`src/rtl/dot_matrix_scan_ctrl_if.sv`:
```
// Bus between the display-pattern logic and the dot-matrix scan controller:
// back-buffer writes, swap request, brightness/blink controls and panel pins.
interface dot_matrix_scan_ctrl_if #(
  parameter int N_PANELS = 2,
  parameter int ROWS     = 8,
  parameter int COLS     = 8,
  parameter int PWM_BITS = 3
);
  localparam int PANEL_W = (N_PANELS > 1) ? $clog2(N_PANELS) : 1;
  localparam int ROW_W   = (ROWS > 1) ? $clog2(ROWS) : 1;

  logic                     wr_en;
  logic [PANEL_W-1:0]       wr_panel;
  logic [ROW_W-1:0]         wr_row;
  logic [COLS-1:0]          wr_data;
  logic                     swap_req;
  logic                     swap_done;
  logic [PWM_BITS-1:0]      brightness;
  logic                     blink_en;
  logic                     frame_start;
  logic [ROWS-1:0]          row;
  logic [N_PANELS*COLS-1:0] col;

  modport master (
    output wr_en, wr_panel, wr_row, wr_data, swap_req, brightness, blink_en,
    input  swap_done, frame_start, row, col
  );

  modport slave (
    input  wr_en, wr_panel, wr_row, wr_data, swap_req, brightness, blink_en,
    output swap_done, frame_start, row, col
  );
endinterface

```
`src/rtl/dot_matrix_scan_ctrl.sv`:
```
// Double-buffered row-scan controller for side-by-side LED dot-matrix panels
// with frame-aligned buffer swap, per-row PWM brightness and frame-counted blink.
module dot_matrix_scan_ctrl #(
  parameter int N_PANELS     = 2,
  parameter int ROWS         = 8,
  parameter int COLS         = 8,
  parameter int SCAN_DIV     = 5000,
  parameter int PWM_BITS     = 3,
  parameter int BLINK_FRAMES = 25
) (
  input logic                   clk,
  input logic                   rst,
  dot_matrix_scan_ctrl_if.slave bus
);
  localparam int ROW_W = (ROWS > 1) ? $clog2(ROWS) : 1;
  localparam int DIV_W = $clog2(SCAN_DIV);
  localparam int LIM_W = DIV_W + PWM_BITS + 1;
  localparam int FRM_W = (BLINK_FRAMES > 1) ? $clog2(BLINK_FRAMES) : 1;

  localparam logic [DIV_W-1:0] DIV_LAST = DIV_W'(SCAN_DIV - 1);
  localparam logic [ROW_W-1:0] ROW_LAST = ROW_W'(ROWS - 1);
  localparam logic [FRM_W-1:0] FRM_LAST = FRM_W'(BLINK_FRAMES - 1);

  logic [COLS-1:0]          fb_r [2][N_PANELS][ROWS];
  logic [DIV_W-1:0]         div_cnt_r;
  logic [ROW_W-1:0]         row_sel_r;
  logic                     active_r;
  logic                     swap_pending_r;
  logic                     blink_phase_r;
  logic [FRM_W-1:0]         frame_cnt_r;
  logic [LIM_W-1:0]         on_limit_r;
  logic [ROWS-1:0]          row_r;
  logic [N_PANELS*COLS-1:0] col_r;
  logic                     swap_done_r;
  logic                     frame_start_r;

  logic                     terminal_s;
  logic                     boundary_s;
  logic                     do_swap_s;
  logic                     wr_ok_s;
  logic                     lit_s;
  logic                     frame_start_s;
  logic [LIM_W-1:0]         on_limit_s;
  logic [ROWS-1:0]          row_s;
  logic [N_PANELS*COLS-1:0] col_s;

  // Scan position decode, swap decision, write qualification and next pin values
  always_comb begin
    terminal_s    = (div_cnt_r == DIV_LAST);
    boundary_s    = terminal_s && (row_sel_r == ROW_LAST);
    do_swap_s     = boundary_s && (swap_pending_r || bus.swap_req);
    wr_ok_s       = bus.wr_en && (32'(bus.wr_row) < 32'(ROWS))
                    && (32'(bus.wr_panel) < 32'(N_PANELS));
    on_limit_s    = ((LIM_W'(bus.brightness) + LIM_W'(1)) * LIM_W'(SCAN_DIV)) >> PWM_BITS;
    lit_s         = (LIM_W'(div_cnt_r) < on_limit_r) && !(bus.blink_en && blink_phase_r);
    frame_start_s = (div_cnt_r == DIV_W'(0)) && (row_sel_r == ROW_W'(0));
    row_s         = '1;
    col_s         = '0;
    for (int r = 0; r < ROWS; r++) begin
      row_s[r] = (row_sel_r != ROW_W'(r));
    end
    for (int p = 0; p < N_PANELS; p++) begin
      if (lit_s) begin
        col_s[p*COLS +: COLS] = fb_r[active_r][p][row_sel_r];
      end else begin
        col_s[p*COLS +: COLS] = '0;
      end
    end
  end

  // Row timing, frame-boundary swap, blink counter and PWM limit sampled at row start
  always_ff @(posedge clk) begin
    if (rst) begin
      div_cnt_r      <= '0;
      row_sel_r      <= '0;
      active_r       <= 1'b0;
      swap_pending_r <= 1'b0;
      blink_phase_r  <= 1'b0;
      frame_cnt_r    <= '0;
      on_limit_r     <= on_limit_s;
    end else begin
      if (terminal_s) begin
        div_cnt_r  <= '0;
        on_limit_r <= on_limit_s;
        if (row_sel_r == ROW_LAST) begin
          row_sel_r <= '0;
        end else begin
          row_sel_r <= row_sel_r + ROW_W'(1);
        end
      end else begin
        div_cnt_r <= div_cnt_r + DIV_W'(1);
      end
      if (do_swap_s) begin
        active_r       <= ~active_r;
        swap_pending_r <= 1'b0;
      end else if (bus.swap_req) begin
        swap_pending_r <= 1'b1;
      end
      if (boundary_s) begin
        if (frame_cnt_r == FRM_LAST) begin
          frame_cnt_r   <= '0;
          blink_phase_r <= ~blink_phase_r;
        end else begin
          frame_cnt_r <= frame_cnt_r + FRM_W'(1);
        end
      end
    end
  end

  // Back-buffer writes; the side not displayed this cycle takes the data
  always_ff @(posedge clk) begin
    if (rst) begin
      for (int b = 0; b < 2; b++) begin
        for (int p = 0; p < N_PANELS; p++) begin
          for (int r = 0; r < ROWS; r++) begin
            fb_r[b][p][r] <= '0;
          end
        end
      end
    end else if (wr_ok_s) begin
      fb_r[~active_r][bus.wr_panel][bus.wr_row] <= bus.wr_data;
    end
  end

  // Registered pin drivers, one cycle behind the scan state
  always_ff @(posedge clk) begin
    if (rst) begin
      row_r         <= '1;
      col_r         <= '0;
      swap_done_r   <= 1'b0;
      frame_start_r <= 1'b0;
    end else begin
      row_r         <= row_s;
      col_r         <= col_s;
      swap_done_r   <= do_swap_s;
      frame_start_r <= frame_start_s;
    end
  end

  assign bus.row         = row_r;
  assign bus.col         = col_r;
  assign bus.swap_done   = swap_done_r;
  assign bus.frame_start = frame_start_r;
endmodule

```
`src/flat_wrapper.sv`:
```
// flat-port wrapper written by rule: the top's interface ports become plain ports
module dot_matrix_scan_ctrl_flat 
#(
  parameter int N_PANELS     = 2,
  parameter int ROWS         = 8,
  parameter int COLS         = 8,
  parameter int SCAN_DIV     = 5000,
  parameter int PWM_BITS     = 3,
  parameter int BLINK_FRAMES = 25
)
  (clk, rst, bus_wr_en, bus_wr_panel, bus_wr_row, bus_wr_data, bus_swap_req, bus_brightness, bus_blink_en, bus_swap_done, bus_frame_start, bus_row, bus_col);
  dot_matrix_scan_ctrl_if #(.N_PANELS(N_PANELS), .ROWS(ROWS), .COLS(COLS), .PWM_BITS(PWM_BITS)) bus_i ();
  input logic clk;
  input logic rst;
  input wire logic [$bits(bus_i.wr_en)-1:0] bus_wr_en;
  input wire logic [$bits(bus_i.wr_panel)-1:0] bus_wr_panel;
  input wire logic [$bits(bus_i.wr_row)-1:0] bus_wr_row;
  input wire logic [$bits(bus_i.wr_data)-1:0] bus_wr_data;
  input wire logic [$bits(bus_i.swap_req)-1:0] bus_swap_req;
  input wire logic [$bits(bus_i.brightness)-1:0] bus_brightness;
  input wire logic [$bits(bus_i.blink_en)-1:0] bus_blink_en;
  output wire logic [$bits(bus_i.swap_done)-1:0] bus_swap_done;
  output wire logic [$bits(bus_i.frame_start)-1:0] bus_frame_start;
  output wire logic [$bits(bus_i.row)-1:0] bus_row;
  output wire logic [$bits(bus_i.col)-1:0] bus_col;
  assign bus_i.wr_en = bus_wr_en;
  assign bus_i.wr_panel = bus_wr_panel;
  assign bus_i.wr_row = bus_wr_row;
  assign bus_i.wr_data = bus_wr_data;
  assign bus_i.swap_req = bus_swap_req;
  assign bus_i.brightness = bus_brightness;
  assign bus_i.blink_en = bus_blink_en;
  assign bus_swap_done = bus_i.swap_done;
  assign bus_frame_start = bus_i.frame_start;
  assign bus_row = bus_i.row;
  assign bus_col = bus_i.col;
  dot_matrix_scan_ctrl #(.N_PANELS(N_PANELS), .ROWS(ROWS), .COLS(COLS), .SCAN_DIV(SCAN_DIV), .PWM_BITS(PWM_BITS), .BLINK_FRAMES(BLINK_FRAMES)) u_core (.clk(clk), .rst(rst), .bus(bus_i));
endmodule
```
`config.mk`:
```
export PLATFORM = asap7
export DESIGN_NAME = dot_matrix_scan_ctrl_flat
export DESIGN_NICKNAME = d
export VERILOG_FILES = /design/src/rtl/dot_matrix_scan_ctrl_if.sv /design/src/rtl/dot_matrix_scan_ctrl.sv /design/src/flat_wrapper.sv
export SDC_FILE = /design/constraint.sdc
export NUM_CORES = 1
export LEC_CHECK = 0
export BUFFER_PORTS_ARGS = -buffer_cell BUFx2_ASAP7_75t_R
export CAP_MARGIN = 20
export CORE_MARGIN = 2
export CORE_UTILIZATION = 43
export CORNER = BC
export DETAILED_ROUTE_END_ITERATION = 12
export PLACE_DENSITY_LB_ADDON = 0.3
export SLEW_MARGIN = 30
export SYNTH_ARGS = -nofsm -noshare
export SYNTH_HDL_FRONTEND = slang
export SYNTH_SLANG_ARGS = --single-unit
```
`constraint.sdc`:
```
# times in ps, capacitances in fF
create_clock -name clk -period 240 [get_ports clk]
set_input_delay 48 -clock clk [delete_from_list [all_inputs] [get_ports clk]]
set_output_delay 48 -clock clk [all_outputs]
set_load 1 [all_outputs]
```
==> reports/metrics.yaml, run 1 <==
async_reset_ff_share_pct: 0
drt_iter0_drc: 476
first_pass_iters: 4
cts_setup_buffers: 0
via_per_inst: 7.72
place_area_um2: 226
synth_comb_area_leader: "compound AO/OA/AOI/OAI gates"
synthAdderAreaFrac_pct: 0.179
grt_usage_pct: 8.22
syn_inst: 1733
ys.flop_type: "DFFHQNx1"
synth_fp_nets: 1753
instances_no_fill: 1911
area_growth_pct: 6.23
place_congestion: 0.568
num_rows: 83
ys_types: 39
pwr_density_cell_nw_per_um2: 16900
io_buffers: 45
cp-start-kind: "flop"
status: "finished, final reports clean"
chipWidth_um: 26.6
vdd_drop_max_mv: 6.80
holdBufCountCts: 0
final_layout_size_suffix_gt1_share_pct: 27.2
critPathKind: "reg -> reg"
critPathCaptureType: "flop"
hold_class: "in -> reg"
clock_power_share_pct: 39.0
grt_pass1_vias: 12880
post-route-cell-area_um2: 233
total_power_mw: 3.95
place_inst: 1880
detail-route-antenna-nets: 0
hpwl_um: 3340
finalNetCount: 1754
synthesis.area_um2: 220
synth_compound_area_share_pct: 26.6
cp_max_fo: 16
diodes: 0
cts_buffers: 18
synth_warnings: 1
drc: 0
worst_clock_skew_ps: 6.00
totalWireLength_um: 4950
fmax_mhz: 4390
synth_area_per_cell_um2: 0.127
maxSlewViolCount: 0
htree_levels: 1
clk_path_buf_depth: 3
setup_slack_ps: 12.0
grt_max_degree: 95
dp_slack_ps: 14.2
ctsResizeCount: 0
rsz0062_at_grt: "false"
ys_seq_elements: 319
synthTopCellsByCount: "DFFHQNx1, INVx1, NAND2x1, AO21x1, OA211x2"
num_vias: 14745
drv_cap: 0
grt_first_pass_wirelength_um: 7400
fp.dieH_um: 26.6
worst_pin_slew_ps: 284
clk_latency_ps: 69
tns_ps: 0
layout_min_cycle_time_ps: 228
ys_top_cells_by_area: "DFFHQNx1, OA211x2, OAI21x1"
yosysMostFrequentCell: "DFFHQNx1"
cts_sinks: 319
hold_viol_final: 0
r2r_slack_ps: 12
maxSlewHeadroom_pct: 11.3
pwr-share-seq_pct: 53.7
drt-wirelength-per-cell_um: 2.59
synth_xor_area_share_pct: 1.17
clkTransAtPathRegs_ps: 14
root_buffer: "BUFx8"
fill_cells: 2464
fp.coreArea_um2: 505
ys_seq_area_share_pct: 42.3
p_leak_nw: 160
final_util_pct: 46.2
combPwrFrac_pct: 7.3
netlist.area_leader.share_pct: 42.3
grt-ovfl-total: 0
finalCritPeriodShare_pct: 95.0
die-area_um2: 708
cp.arrival_ps: 292
setup_violations: 0
critPathRequiredTime_ps: 305
start_util_pct: 43.5
p_sw_mw: 0.944
cts_tree: "done"
internal_power_mw: 3.00
swShare_pct: 23.9
worst_hold_slack_ps: 8.70
io_pins: 46
post-synth-top-area-cell: "DFFHQNx1"
synthSimpleGateAreaFrac_pct: 20.9
-- layer usage --
layer | GRT usage (%) | vias to the layer above | routed length (µm) | share of wire [%]
M6 | 0 | 0 | 0 | 0
M5 | 1.20 | 0 | 76 | 1.5
M3 | 15.7 | 740 | 2270 | 46
M7 | 0 | - | 0 | 0
M2 | 21.6 | 8132 | 2120 | 43
M1 | - | 5809 | - | -
M4 | 1.46 | 64 | 485 | 9.8
-- flip-flops by register name (all words and copies together) (netlist names), named ones only --
signal	flops
u_core.frame_cnt_r	5
u_core.div_cnt_r	13
u_core.row_sel_r	3
u_core.active_r	1
u_core.swap_pending_r	1
u_core.bus.col	16
u_core.bus.row	8
u_core.on_limit_r	12
u_core.bus.frame_start	1
u_core.bus.swap_done	1
u_core.fb_r	256
u_core.blink_phase_r	1
-- worst max-delay path, cell delays in order (launching register included) --
cell,delay (ps)
DFFHQNx3,58
BUFx6f,22
BUFx6f,21
BUFx6f,21
NAND2x1,7
OA211x2,27
OR4x1,31
OA211x2,28
-- cell usage in the layout (no fill, tap or decap), drive strengths merged, types with 2 or more instances in the layout --
cell and count:
BUF 153, NAND2 163, NOR2 132, OR3 84, OAI21 133, OR2 11, DFFHQN 319, AND5 2
OA211 145, XNOR2 9, AND2 32, AO22 2, NOR3 2, AOI21 3, OR5 2, OA21 103
AND3 33, AOI22 2, AO21 152, AND4 8, OAI22 2, OR4 40, INV 196, XOR2 7
MAJ 3
-- layout make-up --
| cell class | count | area, µm² | share of cell area [%] |
|---|---|---|---|
| multi-input combinational | 1076 | 107 | 46.0 |
| sequential | 319 | 93.0 | 39.9 |
| timing repair buffer | 126 | 12.2 | 5.22 |
| inverter | 193 | 8.44 | 3.62 |
| clock buffer | 27 | 6.94 | 2.97 |
| tap | 166 | 4.84 | 2.07 |
| clock inverter | 4 | 0.583 | 0.250 |
-- worst paths after layout --
kind	cells past startpoint	to	from
worst max register to register	7	u_core.bus.col[4]	flop
worst min register to register	1	u_core.on_limit_r[5]	u_core.on_limit_r[5]
worst min-delay path	4	u_core.bus.swap_done	bus_swap_req
worst max-delay path	7	u_core.bus.col[4]	flop
-- logic make-up after synthesis --
group | after synthesis
AO/OA/AOI/OAI | 548
XOR/XNOR | 16
adder cells (fa/ha/maj) | 3
buffers and inverters | 338
flip-flops | 319
AND/OR/NAND/NOR | 509
-- power by group through the flow --
stage / combinational (mW) / sequential [mW] / clock [mW]
CTS: 0.286 / 2.12 / 1.55
detailed placement: 0.285 / 2.19 / 0
finish: 0.286 / 2.12 / 1.54
global placement: 0.283 / 2.19 / 0
global route: 0.299 / 2.12 / 1.61
floorplan: 0.243 / 2.18 / 0
Power figures use the tool's default switching activity.
==> inputs of run 2 (changes only) <==
--- a/config.mk
+++ b/config.mk
@@ -12,5 +12,5 @@
 export CORNER = BC
 export DETAILED_ROUTE_END_ITERATION = 12
-export PLACE_DENSITY_LB_ADDON = 0.3
+export PLACE_DENSITY_LB_ADDON = 0.08
 export SLEW_MARGIN = 30
 export SYNTH_ARGS = -nofsm -noshare
==> constraint.sdc (replaced) <==
# times in ps, capacitances in fF
create_clock -name clk -period 240 [get_ports clk]
set_input_delay 12 -clock clk [delete_from_list [all_inputs] [get_ports clk]]
set_output_delay 12 -clock clk [all_outputs]
set_load 1 [all_outputs]
==> run 2 against run 1 <==
Net effect: the run now ends with setup timing unresolved; worst setup slack got worse by 21 ps; clock power barely moved; worst hold slack worse by 6.4 ps; clock skew grew 2.1 ps; sequential share of layout area decreased by 0.20 points; power up 0.75%; cell area rose by 0.49%; critical path type unchanged; largest power group unchanged.
==> reports/metrics.yaml, run 2 (same netlist as run 1, synthesis figures left out) <==
status: "complete, but fails checks"
violations: "setup timing"
tns_ps: -36.3  # -36.3 ps
pwr_density_cell_nw_per_um2: 17000  # +0.26%
hold_class: "in -> reg"
area_growth_pct: 6.75
hpwl_um: 3540  # +5.9%
regArea_um2: 93.0  # unchanged
clk_latency_ps: 70  # about the same
num_vias: 15184  # +3.0%
final_util_pct: 46.5  # +0.23 points
worst_pin_slew_ps: 164  # -120 ps
start_util_pct: 43.5  # unchanged
clk_path_buf_depth: 3  # unchanged
grt_pass1_vias: 13069  # +1.5%
path_cells: "BUFx24 -> OA211x2 -> OA21x2 -> OR4x1 -> OA211x2"
largest_register_ff_count: 256  # unchanged
grt_max_degree: 97  # +2.1%
detail-route-antenna-nets: 0  # unchanged
crit_family: "compound AO/OA/AOI/OAI gates"
reg2reg_to: "u_core.bus.col[13]"
critPathRequiredTime_ps: 302  # -2 ps
reg2reg_depth: 5  # -2
setup_violations: 6  # +6
finalNetCount: 1781  # +1.5%
fp.dieH_um: 26.6  # unchanged
cts_sinks: 319  # unchanged
min_from: "bus_brightness[0]"
cts_buffers: 18  # unchanged
worst_clock_skew_ps: 8.09  # +2.09 ps
io_buffers: 45  # unchanged
grt-ovfl-total: 0  # unchanged
cp_max_fo: 96  # +80
hold-path-endpoint: "u_core.on_limit_r[10]"
cts_tree: "done"
first_pass_iters: 4  # unchanged
clkTransAtPathRegs_ps: 14  # about the same
cp_num_cells: 5  # -2
drv_cap: 0  # unchanged
whs_path_depth: 5  # +1
slowest_stage: "DFFHQNx3"
via_per_inst: 7.83  # +1.5%
p_leak_nw: 161  # +0.18%
grt_usage_pct: 8.93  # +0.71 points
totalWireLength_um: 5370  # +8.7%
cts_setup_buffers: 0  # unchanged
hold_viol_final: 0  # unchanged
layout_min_cycle_time_ps: 249  # +20.7 ps
cp_slowest_stage_delay_ps: 54  # -4 ps
num_rows: 83  # unchanged
fp.coreArea_um2: 505  # unchanged
fmax_mhz: 4020  # -8.3%
total_power_mw: 3.98  # +0.75%
critPathCaptureType: "flop"
cp.arrival_ps: 311  # +18 ps
drt-wirelength-per-cell_um: 2.77  # +7.1%
grt_first_pass_wirelength_um: 7900  # +6.7%
layout_commonest_cell: "DFFHQNx1"
final_cell_mix: "DFFHQNx1, INVx1, NAND2x1, AO21x1, OA211x2"
die-area_um2: 708  # unchanged
setup_slack_ps: -8.63  # -20.7 ps
root_buffer: "BUFx8"
chipWidth_um: 26.6  # unchanged
top_register: "u_core.fb_r"
htree_levels: 1  # unchanged
drt_iter0_drc: 317  # -33%
rsz0062_at_grt: "false"
multi_input_area_um2: 107  # unchanged
r2r_slack_ps: -9  # -21 ps
critPathKind: "reg -> reg"
path_buf_inv: 1  # -2
fill_cells: 2574  # +4.5%
cp_common_cell: "OA211x2"
finalCritPeriodShare_pct: 104  # +8.6 points
final_layout_size_suffix_gt1_share_pct: 28.3  # +1.1 points
vdd_drop_max_mv: 6.46  # -5.0%
io_pins: 46  # unchanged
maxSlewHeadroom_pct: 48.7  # +37 points
drc: 0  # unchanged
cp-start-kind: "flop"
diodes: 0  # unchanged
maxSlewViolCount: 0  # unchanged
place_congestion: 0.564  # -0.70%
run 2: cell count changes in the layout (fill, tap and decap cells not counted), sizes merged:
cell	delta
CKINVDC	-1
BUF	+28
run 2: final cells by class:
type | count | share of cell area [%]
Multi-Input combinational cell | 1076 | 45.8
Sequential cell | 319 | 39.7
Timing Repair Buffer | 153 | 5.71
Inverter | 193 | 3.60
Clock buffer | 28 | 3.07
Tap cell | 166 | 2.06
Clock inverter | 3 | 0.112
run 2: repair_timing:
item | 4_1_cts | 5_1_grt
resized for setup | 0 | 0
hold buffers | 39 | 0
hold endpoints to repair | 108 | 0
run 2: report_power, final:
part | internal (mW) | switching (mW) | leakage (nW) | total (mW)
registers | 2.08 | 0.0417 | 52.0 | 2.12
clock network | 0.844 | 0.720 | 7.27 | 1.56
logic | 0.115 | 0.178 | 101 | 0.294
total | 3.04 | 0.940 | 161 | 3.98
run 2: tightest hold or removal path, cell delays in order:
cell    delay, ps
BUFx2          10
BUFx2          17
OR3x1          20
AND3x1         12
AO21x1         12
run 2: routing by layer:
metal / up-vias / wire [µm] / global-route usage, %
M4: 61 / 322 / 1.38
M1: 5864 / - / -
M7: - / 0 / 0
M6: 0 / 0 / 0
M5: 2 / 96 / 1.21
M3: 630 / 2620 / 18.4
M2: 8627 / 2340 / 22.2
run 2: stage by stage:
stage	instances	hold WS (ps)	setup slack (ps)	area, µm²
finish	1938	2.28	-8.63	234
global placement	1868	34.3	16.6	224
detailed placement	1868	34.2	14.3	224
floorplan	1733	22.0	12.3	220
CTS	1938	0.353	18.4	234
global route	1938	1.13	2.50	234
run 2: worst max path at each step:
stage	endpoint	start	slack [ps]
finish	u_core.bus.col[13]	flop	-9
global route	u_core.bus.col[8]	flop	2
CTS	u_core.blink_phase_r	u_core.div_cnt_r[1]	18
detailed placement	u_core.blink_phase_r	u_core.div_cnt_r[1]	14
global placement	u_core.div_cnt_r[12]	u_core.div_cnt_r[2]	17
floorplan	u_core.div_cnt_r[12]	u_core.div_cnt_r[3]	12
==> inputs of run 3 (changes only) <==
- ABC_CLOCK_PERIOD_IN_PS: default -> 240
- BUFFER_PORTS_ARGS: -buffer_cell BUFx2_ASAP7_75t_R -> default
- DONT_BUFFER_PORTS: default -> 1
==> run 3 against run 2 <==
Net effect: the flow now finishes without violations; flip-flop and latch count is the same; non-clock buffer count grew 20; sequential share of layout area shrank 0.22 points; sequential power is essentially flat; clock skew shrank 0.49 ps; core utilization grew 0.26 points; register-to-register slack gained 22 ps; first-iteration DRC count grew 11%; power shrank 1.1%; die area is the same; worst hold slack gained 0.83 ps; critical endpoint is now u_core.on_limit_r[11].
==> reports/metrics.yaml, run 3 (same netlist as run 1, synthesis figures left out) <==
grt_usage_pct: 9.21  # +0.28 points
clkTransAtPathRegs_ps: 19  # +5 ps
final_util_pct: 46.7  # +0.26 points
num_rows: 83  # unchanged
setup_violations: 0  # -6
grt_pass1_vias: 13079  # +0.077%
grt_max_degree: 149  # +54%
start_util_pct: 43.5  # unchanged
place_area_um2: 221  # -1.3%
fill_cells: 2544  # -1.2%
clk_path_buf_depth: 3  # unchanged
chipWidth_um: 26.6  # unchanged
holdBufCountCts: 90  # +130%
setup_slack_ps: 13.5  # +22.1 ps
whs_path_depth: 4  # -1
first_pass_iters: 4  # unchanged
drt-wirelength-per-cell_um: 2.86  # +3.2%
status: "finished, final reports clean"
detail-route-antenna-nets: 0  # unchanged
fmax_mhz: 4410  # +9.8%
timing.rr.start: "u_core.div_cnt_r[5]"
worst_clock_skew_ps: 7.60  # -0.493 ps
regArea_um2: 93.0  # unchanged
drv_cap: 0  # unchanged
die-area_um2: 708  # unchanged
finalNetCount: 1801  # +1.1%
io_buffers: 0  # -100%
grt_first_pass_wirelength_um: 8060  # +2.1%
hold-path-endpoint: "u_core.fb_r[0][45]"
cts_sinks: 319  # unchanged
num_vias: 15371  # +1.2%
drc: 0  # unchanged
htree_levels: 1  # unchanged
hold_viol_final: 0  # unchanged
layout_min_cycle_time_ps: 227  # -22.1 ps
critPathKind: "reg -> reg"
grt-ovfl-total: 0  # unchanged
io_pins: 46  # unchanged
critPathRequiredTime_ps: 299  # -3 ps
place_inst: 1832  # -1.9%
largest_register_ff_count: 256  # unchanged
maxSlewViolCount: 0  # unchanged
finalCritPeriodShare_pct: 94.4  # -9.2 points
fp.dieH_um: 26.6  # unchanged
root_buffer: "BUFx8"
multi_input_area_um2: 107  # unchanged
reg2reg_to: "u_core.on_limit_r[11]"
clk_latency_ps: 70  # about the same
fp.coreArea_um2: 505  # unchanged
dp_slack_ps: 13.3  # -0.999 ps
maxSlewHeadroom_pct: 62.3  # +14 points
via_per_inst: 7.85  # +0.15%
vdd_drop_max_mv: 7.05  # +9.1%
pwr_density_cell_nw_per_um2: 16700  # -1.6%
area_growth_pct: 7.35
place_congestion: 0.570  # +0.92%
cp-start-kind: "flop"
cts_buffers: 18  # unchanged
p_leak_nw: 161  # +0.13%
tns_ps: 0  # +36.3 ps
cts_tree: "done"
top_register: "u_core.fb_r"
total_power_mw: 3.93  # -1.1%
worst_pin_slew_ps: 121  # -43.4 ps
min_from: "bus_wr_row[0]"
worst_hold_slack_ps: 3.10  # +0.826 ps
hold_class: "in -> reg"
rsz0062_at_grt: "false"
layout_commonest_cell: "DFFHQNx1"
post-route-cell-area_um2: 236  # +0.56%
hpwl_um: 3680  # +4.0%
diodes: 0  # unchanged
reg2reg_depth: 8  # +3
r2r_slack_ps: 13  # +22 ps
final_layout_size_suffix_gt1_share_pct: 29.2  # +0.84 points
final_cell_mix: "DFFHQNx1, INVx1, NAND2x1, AO21x1, OA211x2"
drt_iter0_drc: 351  # +11%
instances_no_fill: 1959  # +1.1%
cp.arrival_ps: 285  # -25 ps
critPathCaptureType: "flop"
cts_setup_buffers: 0  # unchanged
totalWireLength_um: 5610  # +4.3%
cp_max_fo: 24  # -75%
run 3: where the power goes:
group          switching (mW)  internal (mW)
Sequential             0.0425           2.08
Clock                   0.729          0.778
Combinational           0.180          0.127
Total                   0.952           2.98
run 3: layout make-up:
type / instances / area share, %
clock buffer: 28 / 2.85
clock inverter: 4 / 0.148
inverter: 193 / 3.58
multi-input combinational: 1076 / 45.5
sequential: 319 / 39.5
tap: 166 / 2.05
timing repair buffer: 173 / 6.41
run 3: worst max-delay path, stage by stage, from the launching register on:
cell	delay (ps)
DFFHQNx1	40
AND4x1	28
AND5x2	39
BUFx3	21
NOR2x1	7
BUFx3	26
NAND2x1	15
OA21x2	17
BUFx2	12
run 3: worst max-delay path by stage:
stage | from | end
6_report | u_core.div_cnt_r[5] | u_core.on_limit_r[11]
3_3_place_gp | u_core.div_cnt_r[2] | u_core.div_cnt_r[12]
5_1_grt | u_core.div_cnt_r[5] | u_core.on_limit_r[11]
2_1_floorplan | u_core.div_cnt_r[3] | u_core.div_cnt_r[12]
3_5_place_dp | u_core.div_cnt_r[2] | u_core.div_cnt_r[12]
4_1_cts | u_core.div_cnt_r[5] | u_core.on_limit_r[11]
run 3: layer usage:
metal | vias up | wire (µm) | track usage [%]
M1 | 5904 | - | -
M2 | 8751 | 2460 | 23.2
M3 | 656 | 2710 | 18.7
M4 | 60 | 355 | 1.41
M5 | 0 | 86 | 1.27
M6 | 0 | 0 | 0
M7 | - | 0 | 0
